## src/rtl/cic_seq_pkg.sv

```systemverilog
// Shared state encoding and default parameter constants for the CIC rate sequencer.
package cic_seq_pkg;

  typedef enum logic [2:0] {
    ST_IDLE   = 3'd0,
    ST_CLEAR  = 3'd1,
    ST_SETTLE = 3'd2,
    ST_RUN    = 3'd3,
    ST_DRAIN  = 3'd4
  } seq_state_e;

  localparam int DEF_STREAM_W     = 32;
  localparam int DEF_RATE_W       = 16;
  localparam int DEF_RATE_MIN     = 2;
  localparam int DEF_RATE_MAX     = 4096;
  localparam int DEF_RATE_DEFAULT = 16;
  localparam int DEF_SETTLE_N     = 4;
  localparam int SETTLE_CNT_W     = 8;

endpackage

```

## src/rtl/cic_rate_sequencer.sv

```systemverilog
// Sequences CIC decimation-rate changes: clear, discard settling outputs, run, drain.
// Optional irq_o output is enabled by defining CIC_RATE_SEQUENCER_IRQ_EN.
module cic_rate_sequencer
  import cic_seq_pkg::*;
#(
  parameter int STREAM_W     = DEF_STREAM_W,
  parameter int RATE_W       = DEF_RATE_W,
  parameter int RATE_MIN     = DEF_RATE_MIN,
  parameter int RATE_MAX     = DEF_RATE_MAX,
  parameter int RATE_DEFAULT = DEF_RATE_DEFAULT,
  parameter int SETTLE_N     = DEF_SETTLE_N
) (
  input  logic                    clk,
  input  logic                    reset,
  input  logic                    ce,
  input  logic                    enable_i,
  input  logic                    req_valid_i,
  input  logic [RATE_W-1:0]       req_rate_i,
  output logic                    req_ready_o,
  input  logic                    err_clr_i,
  output logic                    err_o,
  output logic [RATE_W-1:0]       cic_rate_o,
  output logic                    cic_clear_o,
  output logic                    cic_en_o,
  input  logic [STREAM_W-1:0]     tdata_s_in,
  input  logic                    tvalid_s_in,
  output logic                    tready_s_in,
  output logic [STREAM_W-1:0]     tdata_m_out,
  output logic                    tvalid_m_out,
  input  logic                    tready_m_out,
  output logic [2:0]              state_o,
  output logic [SETTLE_CNT_W-1:0] settle_cnt_o
`ifdef CIC_RATE_SEQUENCER_IRQ_EN
  , output logic                  irq_o
`endif
);

  seq_state_e              state_q, state_d;
  logic                    pending_valid_q;
  logic [RATE_W-1:0]       pending_rate_q;
  logic [RATE_W-1:0]       cic_rate_q;
  logic                    err_q;
  logic [SETTLE_CNT_W-1:0] settle_cnt_q, settle_cnt_d;

  logic req_fire;
  logic req_legal;
  logic err_set;

  // Illegal requests are still consumed so the requester never deadlocks.
  assign req_fire  = ce && req_valid_i && !pending_valid_q;
  assign req_legal = (req_rate_i >= RATE_W'(RATE_MIN)) && (req_rate_i <= RATE_W'(RATE_MAX));
  assign err_set   = req_fire && !req_legal;

  // NOTE: every always_comb output gets a default first so no path can infer a latch.
  always_comb begin
    state_d      = state_q;
    settle_cnt_d = settle_cnt_q;
    unique case (state_q)
      ST_IDLE: if (enable_i) state_d = ST_CLEAR;
      ST_CLEAR: begin
        settle_cnt_d = '0;
        state_d      = enable_i ? ST_SETTLE : ST_IDLE;
      end
      ST_SETTLE: begin
        if (!enable_i) begin
          state_d      = ST_IDLE;
          settle_cnt_d = '0;
        end else if (tvalid_s_in) begin
          settle_cnt_d = settle_cnt_q + 1'b1;
          if (settle_cnt_q + 1'b1 == SETTLE_CNT_W'(SETTLE_N)) state_d = ST_RUN;
        end
      end
      ST_RUN: if (pending_valid_q || !enable_i) state_d = ST_DRAIN;
      ST_DRAIN: begin
        settle_cnt_d = '0;
        if (!(tvalid_s_in && !tready_m_out)) state_d = enable_i ? ST_CLEAR : ST_IDLE;
      end
      default: state_d = ST_IDLE;
    endcase
  end

  // Stream steering depends only on the current state so it stays correct while ce=0.
  always_comb begin
    cic_en_o     = 1'b0;
    tready_s_in  = 1'b0;
    tvalid_m_out = 1'b0;
    unique case (state_q)
      ST_SETTLE: begin
        cic_en_o    = 1'b1;
        tready_s_in = 1'b1;
      end
      ST_RUN: begin
        cic_en_o     = 1'b1;
        tready_s_in  = tready_m_out;
        tvalid_m_out = tvalid_s_in;
      end
      ST_DRAIN: begin
        tready_s_in  = tready_m_out;
        tvalid_m_out = tvalid_s_in;
      end
      default: ;
    endcase
  end

  // NOTE: reset is sampled on the clock edge, so it lives inside the clocked branch, not the sensitivity list.
  always_ff @(posedge clk) begin
    if (reset) begin
      state_q         <= ST_IDLE;
      pending_valid_q <= 1'b0;
      pending_rate_q  <= '0;
      cic_rate_q      <= RATE_W'(RATE_DEFAULT);
      err_q           <= 1'b0;
      settle_cnt_q    <= '0;
    end else if (ce) begin
      state_q      <= state_d;
      settle_cnt_q <= settle_cnt_d;
      // Consume and accept are exclusive: accept needs the slot empty, consume needs it full.
      if (state_q == ST_CLEAR && pending_valid_q) begin
        cic_rate_q      <= pending_rate_q;
        pending_valid_q <= 1'b0;
      end else if (req_fire && req_legal) begin
        pending_valid_q <= 1'b1;
        pending_rate_q  <= req_rate_i;
      end
      if (err_set)        err_q <= 1'b1;
      else if (err_clr_i) err_q <= 1'b0;
    end
  end

  assign req_ready_o  = !pending_valid_q;
  assign err_o        = err_q;
  assign cic_rate_o   = cic_rate_q;
  assign cic_clear_o  = ce && (state_q == ST_CLEAR);
  assign tdata_m_out  = tdata_s_in;
  assign state_o      = state_q;
  assign settle_cnt_o = settle_cnt_q;

`ifdef CIC_RATE_SEQUENCER_IRQ_EN
  assign irq_o = ce && ((state_q == ST_SETTLE && state_d == ST_RUN) || (err_set && !err_q));
`endif

endmodule

```

## config.mk

```make
export PLATFORM = ihp-sg13g2
export DESIGN_NAME = cic_rate_sequencer
export DESIGN_NICKNAME = d
export VERILOG_FILES = /design/src/rtl/cic_seq_pkg.sv /design/src/rtl/cic_rate_sequencer.sv
export SDC_FILE = /design/constraint.sdc
export NUM_CORES = 1
export LEC_CHECK = 0
export ABC_CLOCK_PERIOD_IN_PS = 1350
export BUFFER_PORTS_ARGS = -buffer_cell sg13g2_buf_2
export CAP_MARGIN = 20
export CORE_UTILIZATION = 49
export CTS_CLUSTER_SIZE = 5
export DETAILED_ROUTE_END_ITERATION = 7
export PLACE_DENSITY = 0.82
export SLEW_MARGIN = 20
export SYNTH_ARGS = -nofsm -noshare
export SYNTH_HDL_FRONTEND = slang
export SYNTH_SLANG_ARGS = --single-unit
```

## constraint.sdc

```tcl
create_clock -name clk -period 1.35 [get_ports clk]
set_input_delay 0.0675 -clock clk [delete_from_list [all_inputs] [get_ports clk]]
set_output_delay 0.0675 -clock clk [all_outputs]
set_load 0.02 [all_outputs]
```

==> qor.yml, run 1 <==
power_and_ir_drop:
  p_per_area_nw_per_um2: 467
  leakagePower_nw: 252
  irDropWorstVdd_mv: 3.86
  p_comb_frac: 0.068
  pwr-share-seq: 0.716
  switching_power_mw: 0.398
  p_int_mw: 2.13
  p_clk_frac: 0.216
  sw_frac_of_total: 0.157
placement:
  gp_congestion: 0.504
  pre_cts_slack_ns: 0.0757
  io_buffers: 56
  post-dp-hpwl_um: 6920
  placed_area_um2: 5250
detailed_routing:
  ant_nets: 0
  dr.pass1.iters: 4
  drt_iter0_drc: 98
  routed_wl_um: 8630
  wl_per_cell_um: 22.2
  vias: 2132
  vias_per_cell: 5.48
  post-route-drc-count: 0
logic_synthesis:
  ys_ff_latch: 45
  synthCells: 297
  seq_area_frac_synth: 0.480
  ys_warn_count: 1
  yosysUniqueCellTypes: 31
  synth_area_per_cell_um2: 15.4
  synth_area_um2: 4590
sta:
  whs_ns: 0.0597
  skew_ns: 0.00745
  setup_ws_ns: 0.0780
  maxSlewViolCount: 0
  fmax_mhz: 786
  rsz0062_at_grt: "false"
  slew_headroom: 0.897
  hold_violations: 0
  drv_fanout: 0
  fin_setup_tns_ns: 0
  finalCritPeriodShare: 0.942
  tightest_slew_ns: 0.257
  finalSetupViolations: 0
  fin_crit_ns: 1.27
worst_setup_path:
  r2r_slack_ns: 0.08
  endpoint_kind: "flop"
  cp-start-kind: "flop"
  critPathLaunch: "settle_cnt_o[2]$_SDFFE_PP0P_"
  cp.required_ns: 1.46
  reg2reg_to: "state_o[1]$_SDFFE_PP0P_"
  cp_data_arrival_time_ns: 1.38
  r2r_cells: 5
  critPathKind: "reg -> reg"
  crit_fanout: 5
  r2r_start: "settle_cnt_o[2]$_SDFFE_PP0P_"
min_path:
  hold_start: "err_clr_i"
  hold_end: "err_o$_SDFFE_PP0P_"
  hold_path_class: "in -> reg"
  whs_path_depth: 4
grt:
  antenna_found_initial: 0
  grt-ovfl-total: 0
  grt_max_degree: 9
  grt_pass1_vias: 2156
  grt_pass1_wl_um: 13500
  track_usage: 0.0698
die:
  dieArea_um2: 17400
  die_h_um: 132
  ios: 121
  rows: 25
  die_width_um: 132
  initial_utilization: 0.503
  coreArea_um2: 9120
  n_tap_cell: 0
clock_network:
  cts_setup_buffers: 0
  numCtsBuffers: 9
  clock_latency_ns: 0.23
  tritoncts: "built"
  cts_root_buf: "buf_4"
  htree_levels: 3
  clock-sinks: 45
  cts.reportedPaths.clkPinSlew_ns: 0.05
  ctsLongestPathBuffers: 2
status:
  outcome: "finished, final reports clean"
final_layout:
  drive_gt1_frac: 0.193
  n_antenna_cell: 0
  fin_nets: 444
  final_cell_mix: "buf_2, dfrbpq_1, tiehi"
  final_common_cell: "buf_2"
  fin_area_um2: 5420
  layout-area-overhead-vs-synth_pct: 18.1
job:
  drv_cap: 0
-- stage by stage --
stage / power, mW / util / cells
floorplan: 1.99 / - / 341
global placement: 2.00 / 0.575 / 376
detailed placement: 2.00 / 0.575 / 376
CTS: 2.54 / 0.593 / 389
global route: 2.61 / 0.594 / 389
finish: 2.53 / 0.594 / 389
-- layout make-up --
| type | count | area, um^2 |
|---|---|---|
| Fill cell | 500 | 3700 |
| Sequential cell | 45 | 2200 |
| Multi-Input combinational cell | 198 | 1980 |
| Timing Repair Buffer | 81 | 709 |
| Tie cell | 45 | 327 |
| Clock buffer | 9 | 131 |
| Inverter | 8 | 49.0 |
| Clock inverter | 3 | 16.3 |
-- power groups by stage --
stage | logic, mW | registers (mW) | clock network (mW)
after floorplan | 0.153 | 1.84 | 0
after global placement | 0.163 | 1.83 | 0
after detailed placement | 0.166 | 1.84 | 0
after CTS | 0.168 | 1.81 | 0.559
after global routing | 0.188 | 1.81 | 0.611
final | 0.172 | 1.81 | 0.545
-- layer usage --
| layer | wire (um) | global-route usage | up-vias |
|---|---|---|---|
| Metal1 | - | - | 1144 |
| Metal2 | 4950 | 0.187 | 954 |
| Metal3 | 3500 | 0.103 | 34 |
| Metal4 | 170 | 0.000813 | 0 |
| Metal5 | 0 | 0 | - |
-- sequential cells by signal, summed over array words and instances, names as in the netlist --
name	count
state_o	3
err_o	1
pending_valid_q	1
settle_cnt_o	8
pending_rate_q	16
cic_rate_o	16
-- timing repair --
action | CTS | global route
gates resized for setup | 0 | 1
endpoints found under the hold margin | 2 | 0
endpoints found under the setup margin | 0 | 13
hold buffers | 1 | 0
-- worst max-delay path, stage by stage (launching register included) --
cell      delay, ns
dfrbpq_1       0.21
nand3b_1       0.14
or4_1          0.21
a221oi_1       0.15
nand4_1        0.25
mux2_1         0.19
-- how the worst max path moves through the flow --
stage	end	cells past startpoint
4_1_cts	pending_rate_q[4]$_SDFFE_PP0P_	6
6_report	state_o[1]$_SDFFE_PP0P_	5
3_5_place_dp	state_o[1]$_SDFFE_PP0P_	5
5_1_grt	cic_rate_o[0]$_SDFFE_PP0P_	6
2_1_floorplan	state_o[0]$_SDFFE_PP0P_	5
3_3_place_gp	state_o[2]$_SDFFE_PP0P_	5
-- logic make-up after synthesis --
kind of cell           count (synthesis)  synth area share
AND/OR/NAND/NOR                      139             0.275
AO/OA/AOI/OAI                         41            0.0834
other                                  1           0.00158
multiplexers                          18            0.0712
flip-flops                            45             0.480
buffers and inverters                 53            0.0882
-- cell usage after synthesis, drive strengths merged --
| library cell | n | area (um^2) |
|---|---|---|
| buf | 45 | 356 |
| and4 | 1 | 14.5 |
| nand3 | 14 | 127 |
| inv | 8 | 49.0 |
| a22oi | 1 | 10.8 |
| tiehi | 1 | 7.26 |
| a221oi | 1 | 14.5 |
| or4 | 1 | 14.5 |
| or3 | 2 | 25.4 |
| nor2b | 35 | 325 |
| a21oi | 25 | 227 |
| and3 | 7 | 88.9 |
| nand4 | 1 | 10.9 |
| nand2b | 9 | 81.6 |
| mux2 | 18 | 327 |
| nor2 | 5 | 36.3 |
| nand3b | 2 | 25.4 |
| a21o | 1 | 12.7 |
| and2 | 4 | 36.3 |
| o21ai | 13 | 118 |
| nor3 | 13 | 132 |
| dfrbpq | 45 | 2200 |
| nand2 | 40 | 290 |
| nor4 | 5 | 54.4 |
Note: power is estimated with default switching activity, not from simulation.
==> run 2: changes to the inputs <==
--- a/config.mk
+++ b/config.mk
@@ -5,13 +5,15 @@
 export SDC_FILE = /design/constraint.sdc
 export NUM_CORES = 1
 export LEC_CHECK = 0
+export ABC_AREA = 1
 export ABC_CLOCK_PERIOD_IN_PS = 1350
 export BUFFER_PORTS_ARGS = -buffer_cell sg13g2_buf_2
 export CAP_MARGIN = 20
 export CORE_UTILIZATION = 49
 export CTS_CLUSTER_SIZE = 5
 export DETAILED_ROUTE_END_ITERATION = 7
-export PLACE_DENSITY = 0.82
+export HOLD_SLACK_MARGIN = 0.06
+export PLACE_DENSITY = 0.83
 export SLEW_MARGIN = 20
 export SYNTH_ARGS = -nofsm -noshare
 export SYNTH_HDL_FRONTEND = slang
==> run 2 against run 1 <==
Hold slack better by 0.023 ns. Cell count is 6.4% higher. Global-route usage is 0.29 points lower. Largest power group unchanged.
==> qor.yml, run 2 <==
status:
  outcome: "finished, final reports clean"
detailed_routing:
  routed_wl_um: 8200  # -4.9%
  wl_per_cell_um: 19.8  # -11%
  vias_per_cell: 5.20  # -5.2%
  dr.pass1.iters: 4  # unchanged
  vias: 2152  # +0.94%
  drt_iter0_drc: 118  # +20%
  post-route-drc-count: 0  # unchanged
  ant_nets: 0  # unchanged
placement:
  placed_area_um2: 5000  # -4.7%
  gp_congestion: 0.517  # +2.6%
  post-dp-hpwl_um: 6430  # -7.2%
  io_buffers: 56  # unchanged
clock_network:
  clock_latency_ns: 0.23  # about the same
  ctsLongestPathBuffers: 2  # unchanged
  clock-sinks: 45  # unchanged
  cts_root_buf: "buf_4"
  numCtsBuffers: 9  # unchanged
  cts.reportedPaths.clkPinSlew_ns: 0.05  # about the same
  tritoncts: "built"
  htree_levels: 3  # unchanged
logic_synthesis:
  synth-main-ff-cell: "dfrbpq_1"
  seq_area_frac_synth: 0.502  # +0.0221
  synthCells: 314  # +5.7%
  ys_warn_count: 1  # unchanged
  yosysUniqueCellTypes: 28  # -9.7%
  yosysTopAreaCell: "dfrbpq_1"
  ys_ff_latch: 45  # unchanged
  synth_area_um2: 4390  # -4.4%
  ys_top_cells_by_count: "dfrbpq_1, nor2_1, buf_1, inv_1, nand2_1"
  yosysTopAreaCellShare: 0.502  # +0.0221
  synth.most_common_cell: "dfrbpq_1"
  ys_top_cells_by_area: "dfrbpq_1, nor2_1, buf_1"
  synth_area_per_cell_um2: 14.0  # -9.6%
sta:
  maxSlewViolCount: 0  # unchanged
  tightest_slew_ns: 0.288  # +0.0310 ns
  rsz0062_at_grt: "true"
  whs_ns: 0.0830  # +0.0233 ns
  finalCritPeriodShare: 0.958  # +0.0160
  drv_fanout: 0  # unchanged
  slew_headroom: 0.885  # -0.0124
  fmax_mhz: 773  # -1.7%
  skew_ns: 0.00694  # -0.000512 ns
  finalSetupViolations: 0  # unchanged
  hold_violations: 0  # unchanged
  fin_crit_ns: 1.29  # +0.0216 ns
die:
  die_width_um: 130  # -1.6%
  initial_utilization: 0.514  # +0.0107
  n_tap_cell: 0  # unchanged
  coreArea_um2: 8530  # -6.4%
  ios: 121  # unchanged
  die_h_um: 130  # -1.6%
  rows: 24  # -4.0%
  dieArea_um2: 16800  # -3.2%
worst_setup_path:
  cp-start-kind: "flop"
  crit_fanout: 4  # -1
  cp_num_buf_inv: 7  # +7
  r2r_start: "settle_cnt_o[1]$_SDFFE_PP0P_"
  cp_data_arrival_time_ns: 1.40  # +0.02 ns
  critPathTopFamily: "buffers and inverters"
  r2r_slack_ns: 0.06  # -0.02 ns
  endpoint_kind: "flop"
  cp.required_ns: 1.45  # about the same
  reg2reg_to: "settle_cnt_o[4]$_SDFFE_PP0P_"
  critPathMaxStageDelay_ns: 0.22  # -0.03 ns
  worst_path_max_delay_cell: "dfrbpq_1"
  critPathKind: "reg -> reg"
  crit_top_cell: "buf_1"
  r2r_cells: 11  # +6
  crit_chain: "nand3_1 > buf_1 > buf_1 > buf_1 > buf_1 > buf_1 > buf_1 > buf_1 > nor2_1 > nand3_1 > a21oi_1"
grt:
  grt_pass1_wl_um: 12800  # -5.3%
  metal2_usage: 0.185  # -0.00116
  grt_max_degree: 9  # unchanged
  antenna_found_initial: 0  # unchanged
  grt.busiest_layer: "Metal2"
  grt_pass1_vias: 2148  # -0.37%
  track_usage: 0.0669  # -0.00294
  metal4_usage: 0.00249  # +0.00168
  metal3_usage: 0.0923  # -0.0103
  grt-ovfl-total: 0  # unchanged
min_path:
  hold_end: "err_o$_SDFFE_PP0P_"
  hold_path_class: "in -> reg"
  hold_start: "err_clr_i"
  whs_path_depth: 4  # unchanged
final_layout:
  n_antenna_cell: 0  # unchanged
  fin_area_um2: 5280  # -2.6%
  drive_gt1_frac: 0.205  # +0.0125
  fin_nets: 469  # +5.6%
  layout-area-overhead-vs-synth_pct: 20.3
  final_common_cell: "buf_2"
  final_cell_mix: "buf_2, dfrbpq_1, tiehi"
power_and_ir_drop:
  irDropWorstVdd_mv: 3.73  # -3.5%
  p_per_area_nw_per_um2: 498  # +6.7%
  finalPower_mw: 2.63  # +3.9%
  leakagePower_nw: 222  # -12%
job:
  drv_cap: 0  # unchanged
run 2: logic make-up (layout without fill, tap and decap cells):
family	Yosys count	in the layout	synth area share
XOR/XNOR	1	1	0.00331
other	1	45	0.00165
buffers and inverters	87	143	0.134
flip-flops	45	45	0.502
AND/OR/NAND/NOR	125	125	0.243
AO/OA/AOI/OAI	55	55	0.115
run 2: worst max-delay path by stage:
| stage | from | cells past startpoint | end | slack (ns) |
|---|---|---|---|---|
| finish | settle_cnt_o[1]$_SDFFE_PP0P_ | 11 | settle_cnt_o[4]$_SDFFE_PP0P_ | 0.06 |
| global route | settle_cnt_o[1]$_SDFFE_PP0P_ | 10 | state_o[1]$_SDFFE_PP0P_ | -0.04 |
| CTS | state_o[0]$_SDFFE_PP0P_ | 8 | cic_rate_o[12]$_SDFFE_PP0P_ | 0.04 |
| detailed placement | state_o[0]$_SDFFE_PP0P_ | 8 | cic_rate_o[12]$_SDFFE_PP0P_ | 0.06 |
| global placement | state_o[0]$_SDFFE_PP0P_ | 8 | cic_rate_o[9]$_SDFFE_PP0P_ | 0.10 |
| floorplan | state_o[0]$_SDFFE_PP0P_ | 8 | cic_rate_o[10]$_SDFFE_PP0P_ | 0.09 |
run 2: cell type report:
cell class	count	area, um^2
inverter	45	258
clock buffer	9	131
multi-input combinational	181	1600
fill	486	3260
timing repair buffer	86	744
clock inverter	3	16.3
sequential	45	2200
tie	45	327
run 2: timing repair:
item                                    CTS  global route
hold buffers                              1             0
endpoints found under the setup margin    0            18
gates resized for setup                   0             4
hold endpoints to repair                  4             0
setup buffers                             0            13
run 2: power breakdown:
part | switching [mW] | internal [mW] | total [mW]
Sequential | 0.0180 | 1.83 | 1.85
Clock | 0.289 | 0.252 | 0.541
Combinational | 0.148 | 0.0919 | 0.240
Total | 0.455 | 2.17 | 2.63
run 2: per-stage QoR:
stage,setup TNS [ns],utilization,cells,setup WS (ns)
6_report,0,0.618,414,0.0564
5_1_grt,-0.129,0.618,414,-0.0447
4_1_cts,0,0.605,401,0.0438
3_5_place_dp,0,0.586,388,0.0622
3_3_place_gp,0,0.586,388,0.102
2_1_floorplan,0,-,358,0.0920
run 2: routing by layer:
metal	wire length, um	vias to the layer above
Metal1	-	1160
Metal3	3260	60
Metal5	0	-
Metal2	4700	932
Metal4	246	0
run 2: worst min-delay path: stages:
cell and delay [ns]:
buf_2 0.05, inv_1 0.03, o21ai_1 0.08, a21oi_1 0.05
==> run 3: changes to the inputs <==
--- a/config.mk
+++ b/config.mk
@@ -13,7 +13,7 @@
 export CTS_CLUSTER_SIZE = 5
 export DETAILED_ROUTE_END_ITERATION = 7
 export HOLD_SLACK_MARGIN = 0.06
-export PLACE_DENSITY = 0.83
+export PLACE_DENSITY_LB_ADDON = 0.2
 export SLEW_MARGIN = 20
 export SYNTH_ARGS = -nofsm -noshare
 export SYNTH_HDL_FRONTEND = slang
==> run 3 against run 2 <==
Clock power barely moved. Power is essentially flat. Global-route usage barely moved. First-iteration DRC count shrank 19%. Combinational power about the same. Sequential share of layout area grew 0.39 points. Flip-flop and latch count unchanged. Critical path type unchanged. Critical path depth is 3 lower. Register-to-register slack better by 0.05 ns. Via count is 3.4% lower. Die area is the same. Non-clock buffer count fell by 6.
==> qor.yml, run 3 (same netlist as run 2, synthesis figures left out) <==
status:
  outcome: "finished, final reports clean"
grt:
  antenna_found_initial: 0  # unchanged
  grt_pass1_wl_um: 12700  # -0.79%
  metal3_usage: 0.100  # +0.00783
  metal4_usage: 0.000830  # -0.00166
  track_usage: 0.0668  # about the same
  grt-ovfl-total: 0  # unchanged
  grt.busiest_layer: "Metal2"
  grt_max_degree: 9  # unchanged
  metal2_usage: 0.176  # -0.00913
  grt_pass1_vias: 2147  # -0.047%
final_layout:
  fin_nets: 463  # -1.3%
  fill_cells: 478  # -1.6%
  layout-area-overhead-vs-synth_pct: 19.4
  multiInputGateArea_um2: 1600  # unchanged
  drive_gt1_frac: 0.218  # +0.0128
  n_antenna_cell: 0  # unchanged
  final_common_cell: "buf_2"
  final_cell_mix: "buf_2, tiehi, dfrbpq_1"
  fin_util: 0.614  # -0.00425
  final-seq-area_um2: 2210  # +0.25%
  fin_area_um2: 5240  # -0.69%
  stdcell_count: 408  # -1.4%
worst_setup_path:
  crit_top_cell: "nand3_1"
  cp-start-kind: "flop"
  crit_chain: "nand3_1 > nor3_2 > nand3_1 > nand2b_2 > nand3_1 > nand3_1 > nand2_1 > nor2b_1"
  cp_data_arrival_time_ns: 1.36  # -0.04 ns
  endpoint_kind: "flop"
  crit_fanout: 5  # +1
  critPathTopFamily: "simple AND/OR/NAND/NOR gates"
  critPathMaxStageDelay_ns: 0.22  # about the same
  worst_path_max_delay_cell: "dfrbpq_1"
  cp.required_ns: 1.46  # about the same
  critPathKind: "reg -> reg"
  cp_num_buf_inv: 0  # -7
detailed_routing:
  vias_per_cell: 5.09  # -2.0%
  post-route-drc-count: 0  # unchanged
  dr.pass1.iters: 4  # unchanged
  vias: 2078  # -3.4%
  drt_iter0_drc: 95  # -19%
  routed_wl_um: 7990  # -2.6%
  ant_nets: 0  # unchanged
  wl_per_cell_um: 19.6  # -1.2%
clock_network:
  htree_levels: 3  # unchanged
  clock_latency_ns: 0.23  # about the same
  tritoncts: "built"
  cts.reportedPaths.clkPinSlew_ns: 0.05  # about the same
  cts_root_buf: "buf_4"
  ctsLongestPathBuffers: 2  # unchanged
  clock-sinks: 45  # unchanged
  numCtsBuffers: 9  # unchanged
sta:
  whs_ns: 0.0923  # +0.00928 ns
  skew_ns: 0.00750  # +0.000562 ns
  maxSlewViolCount: 0  # unchanged
  hold_violations: 0  # unchanged
  finalCritPeriodShare: 0.923  # -0.0350
  fmax_mhz: 802  # +3.8%
  finalSetupViolations: 0  # unchanged
  fin_crit_ns: 1.25  # -0.0473 ns
  tightest_slew_ns: 0.254  # -0.0341 ns
  setup_ws_ns: 0.104  # +0.0473 ns
  fin_setup_tns_ns: 0  # unchanged
  drv_fanout: 0  # unchanged
  slew_headroom: 0.899  # +0.0136
die:
  die_h_um: 130  # unchanged
  coreArea_um2: 8530  # unchanged
  die_width_um: 130  # unchanged
  initial_utilization: 0.514  # unchanged
  n_tap_cell: 0  # unchanged
  rows: 24  # unchanged
  ios: 121  # unchanged
  dieArea_um2: 16800  # unchanged
power_and_ir_drop:
  irDropWorstVdd_mv: 5.04  # +35%
  finalPower_mw: 2.63  # about the same
  p_per_area_nw_per_um2: 501  # +0.73%
  leakagePower_nw: 223  # +0.18%
min_path:
  hold_path_class: "in -> reg"
placement:
  io_buffers: 56  # unchanged
  dpl.cell_count: 389  # +0.26%
  pre_cts_slack_ns: 0.0912  # +0.0290 ns
  placed_area_um2: 5010  # +0.25%
  post-dp-hpwl_um: 6530  # +1.6%
  gp_congestion: 0.511  # -1.1%
job:
  drv_cap: 0  # unchanged
run 3: changes by cell type in the layout (fill, tap and decap cells not counted), sizes merged:
cell	delta
buf	-6
run 3: timing repair:
item,4_1_cts,5_1_grt
endpoints found under the setup margin,0,21
hold buffers,1,0
gates resized for setup,0,7
setup buffers,0,6
hold endpoints to repair,2,0
run 3: area by class of cell:
cell class / instances / share of cell area
timing repair buffer: 80 / 0.134
tie: 45 / 0.0623
clock inverter: 3 / 0.00312
inverter: 45 / 0.0492
sequential: 45 / 0.422
multi-input combinational: 181 / 0.305
clock buffer: 9 / 0.0249
run 3: power by group:
part / total (mW) / switching (mW) / internal (mW)
logic: 0.238 / 0.145 / 0.0931
registers: 1.85 / 0.0174 / 1.83
clock network: 0.543 / 0.292 / 0.252
run 3: worst paths after layout:
path | start | slack [ns] | end | cells past startpoint
worst max-delay path | settle_cnt_o[2]$_SDFFE_PP0P_ | 0.10 | state_o[1]$_SDFFE_PP0P_ | 8
worst min-delay path | req_rate_i[11] | 0.09 | pending_rate_q[11]$_SDFFE_PP0P_ | 4
worst max register to register | settle_cnt_o[2]$_SDFFE_PP0P_ | 0.10 | state_o[1]$_SDFFE_PP0P_ | 8
worst min register to register | pending_rate_q[15]$_SDFFE_PP0P_ | 0.28 | pending_rate_q[15]$_SDFFE_PP0P_ | 2
run 3: routing by layer:
layer / wire [um] / part of all wire / vias to the layer above
Metal3: 3430 / 0.43 / 47
Metal4: 178 / 0.022 / 0
Metal2: 4380 / 0.55 / 885
Metal5: 0 / 0 / -
Metal1: - / - / 1146
run 3: tightest hold or removal path, delay by kind of cell:
family,cells,cell delay [ns]
simple gates,3,0.16
buf+inv,1,0.06
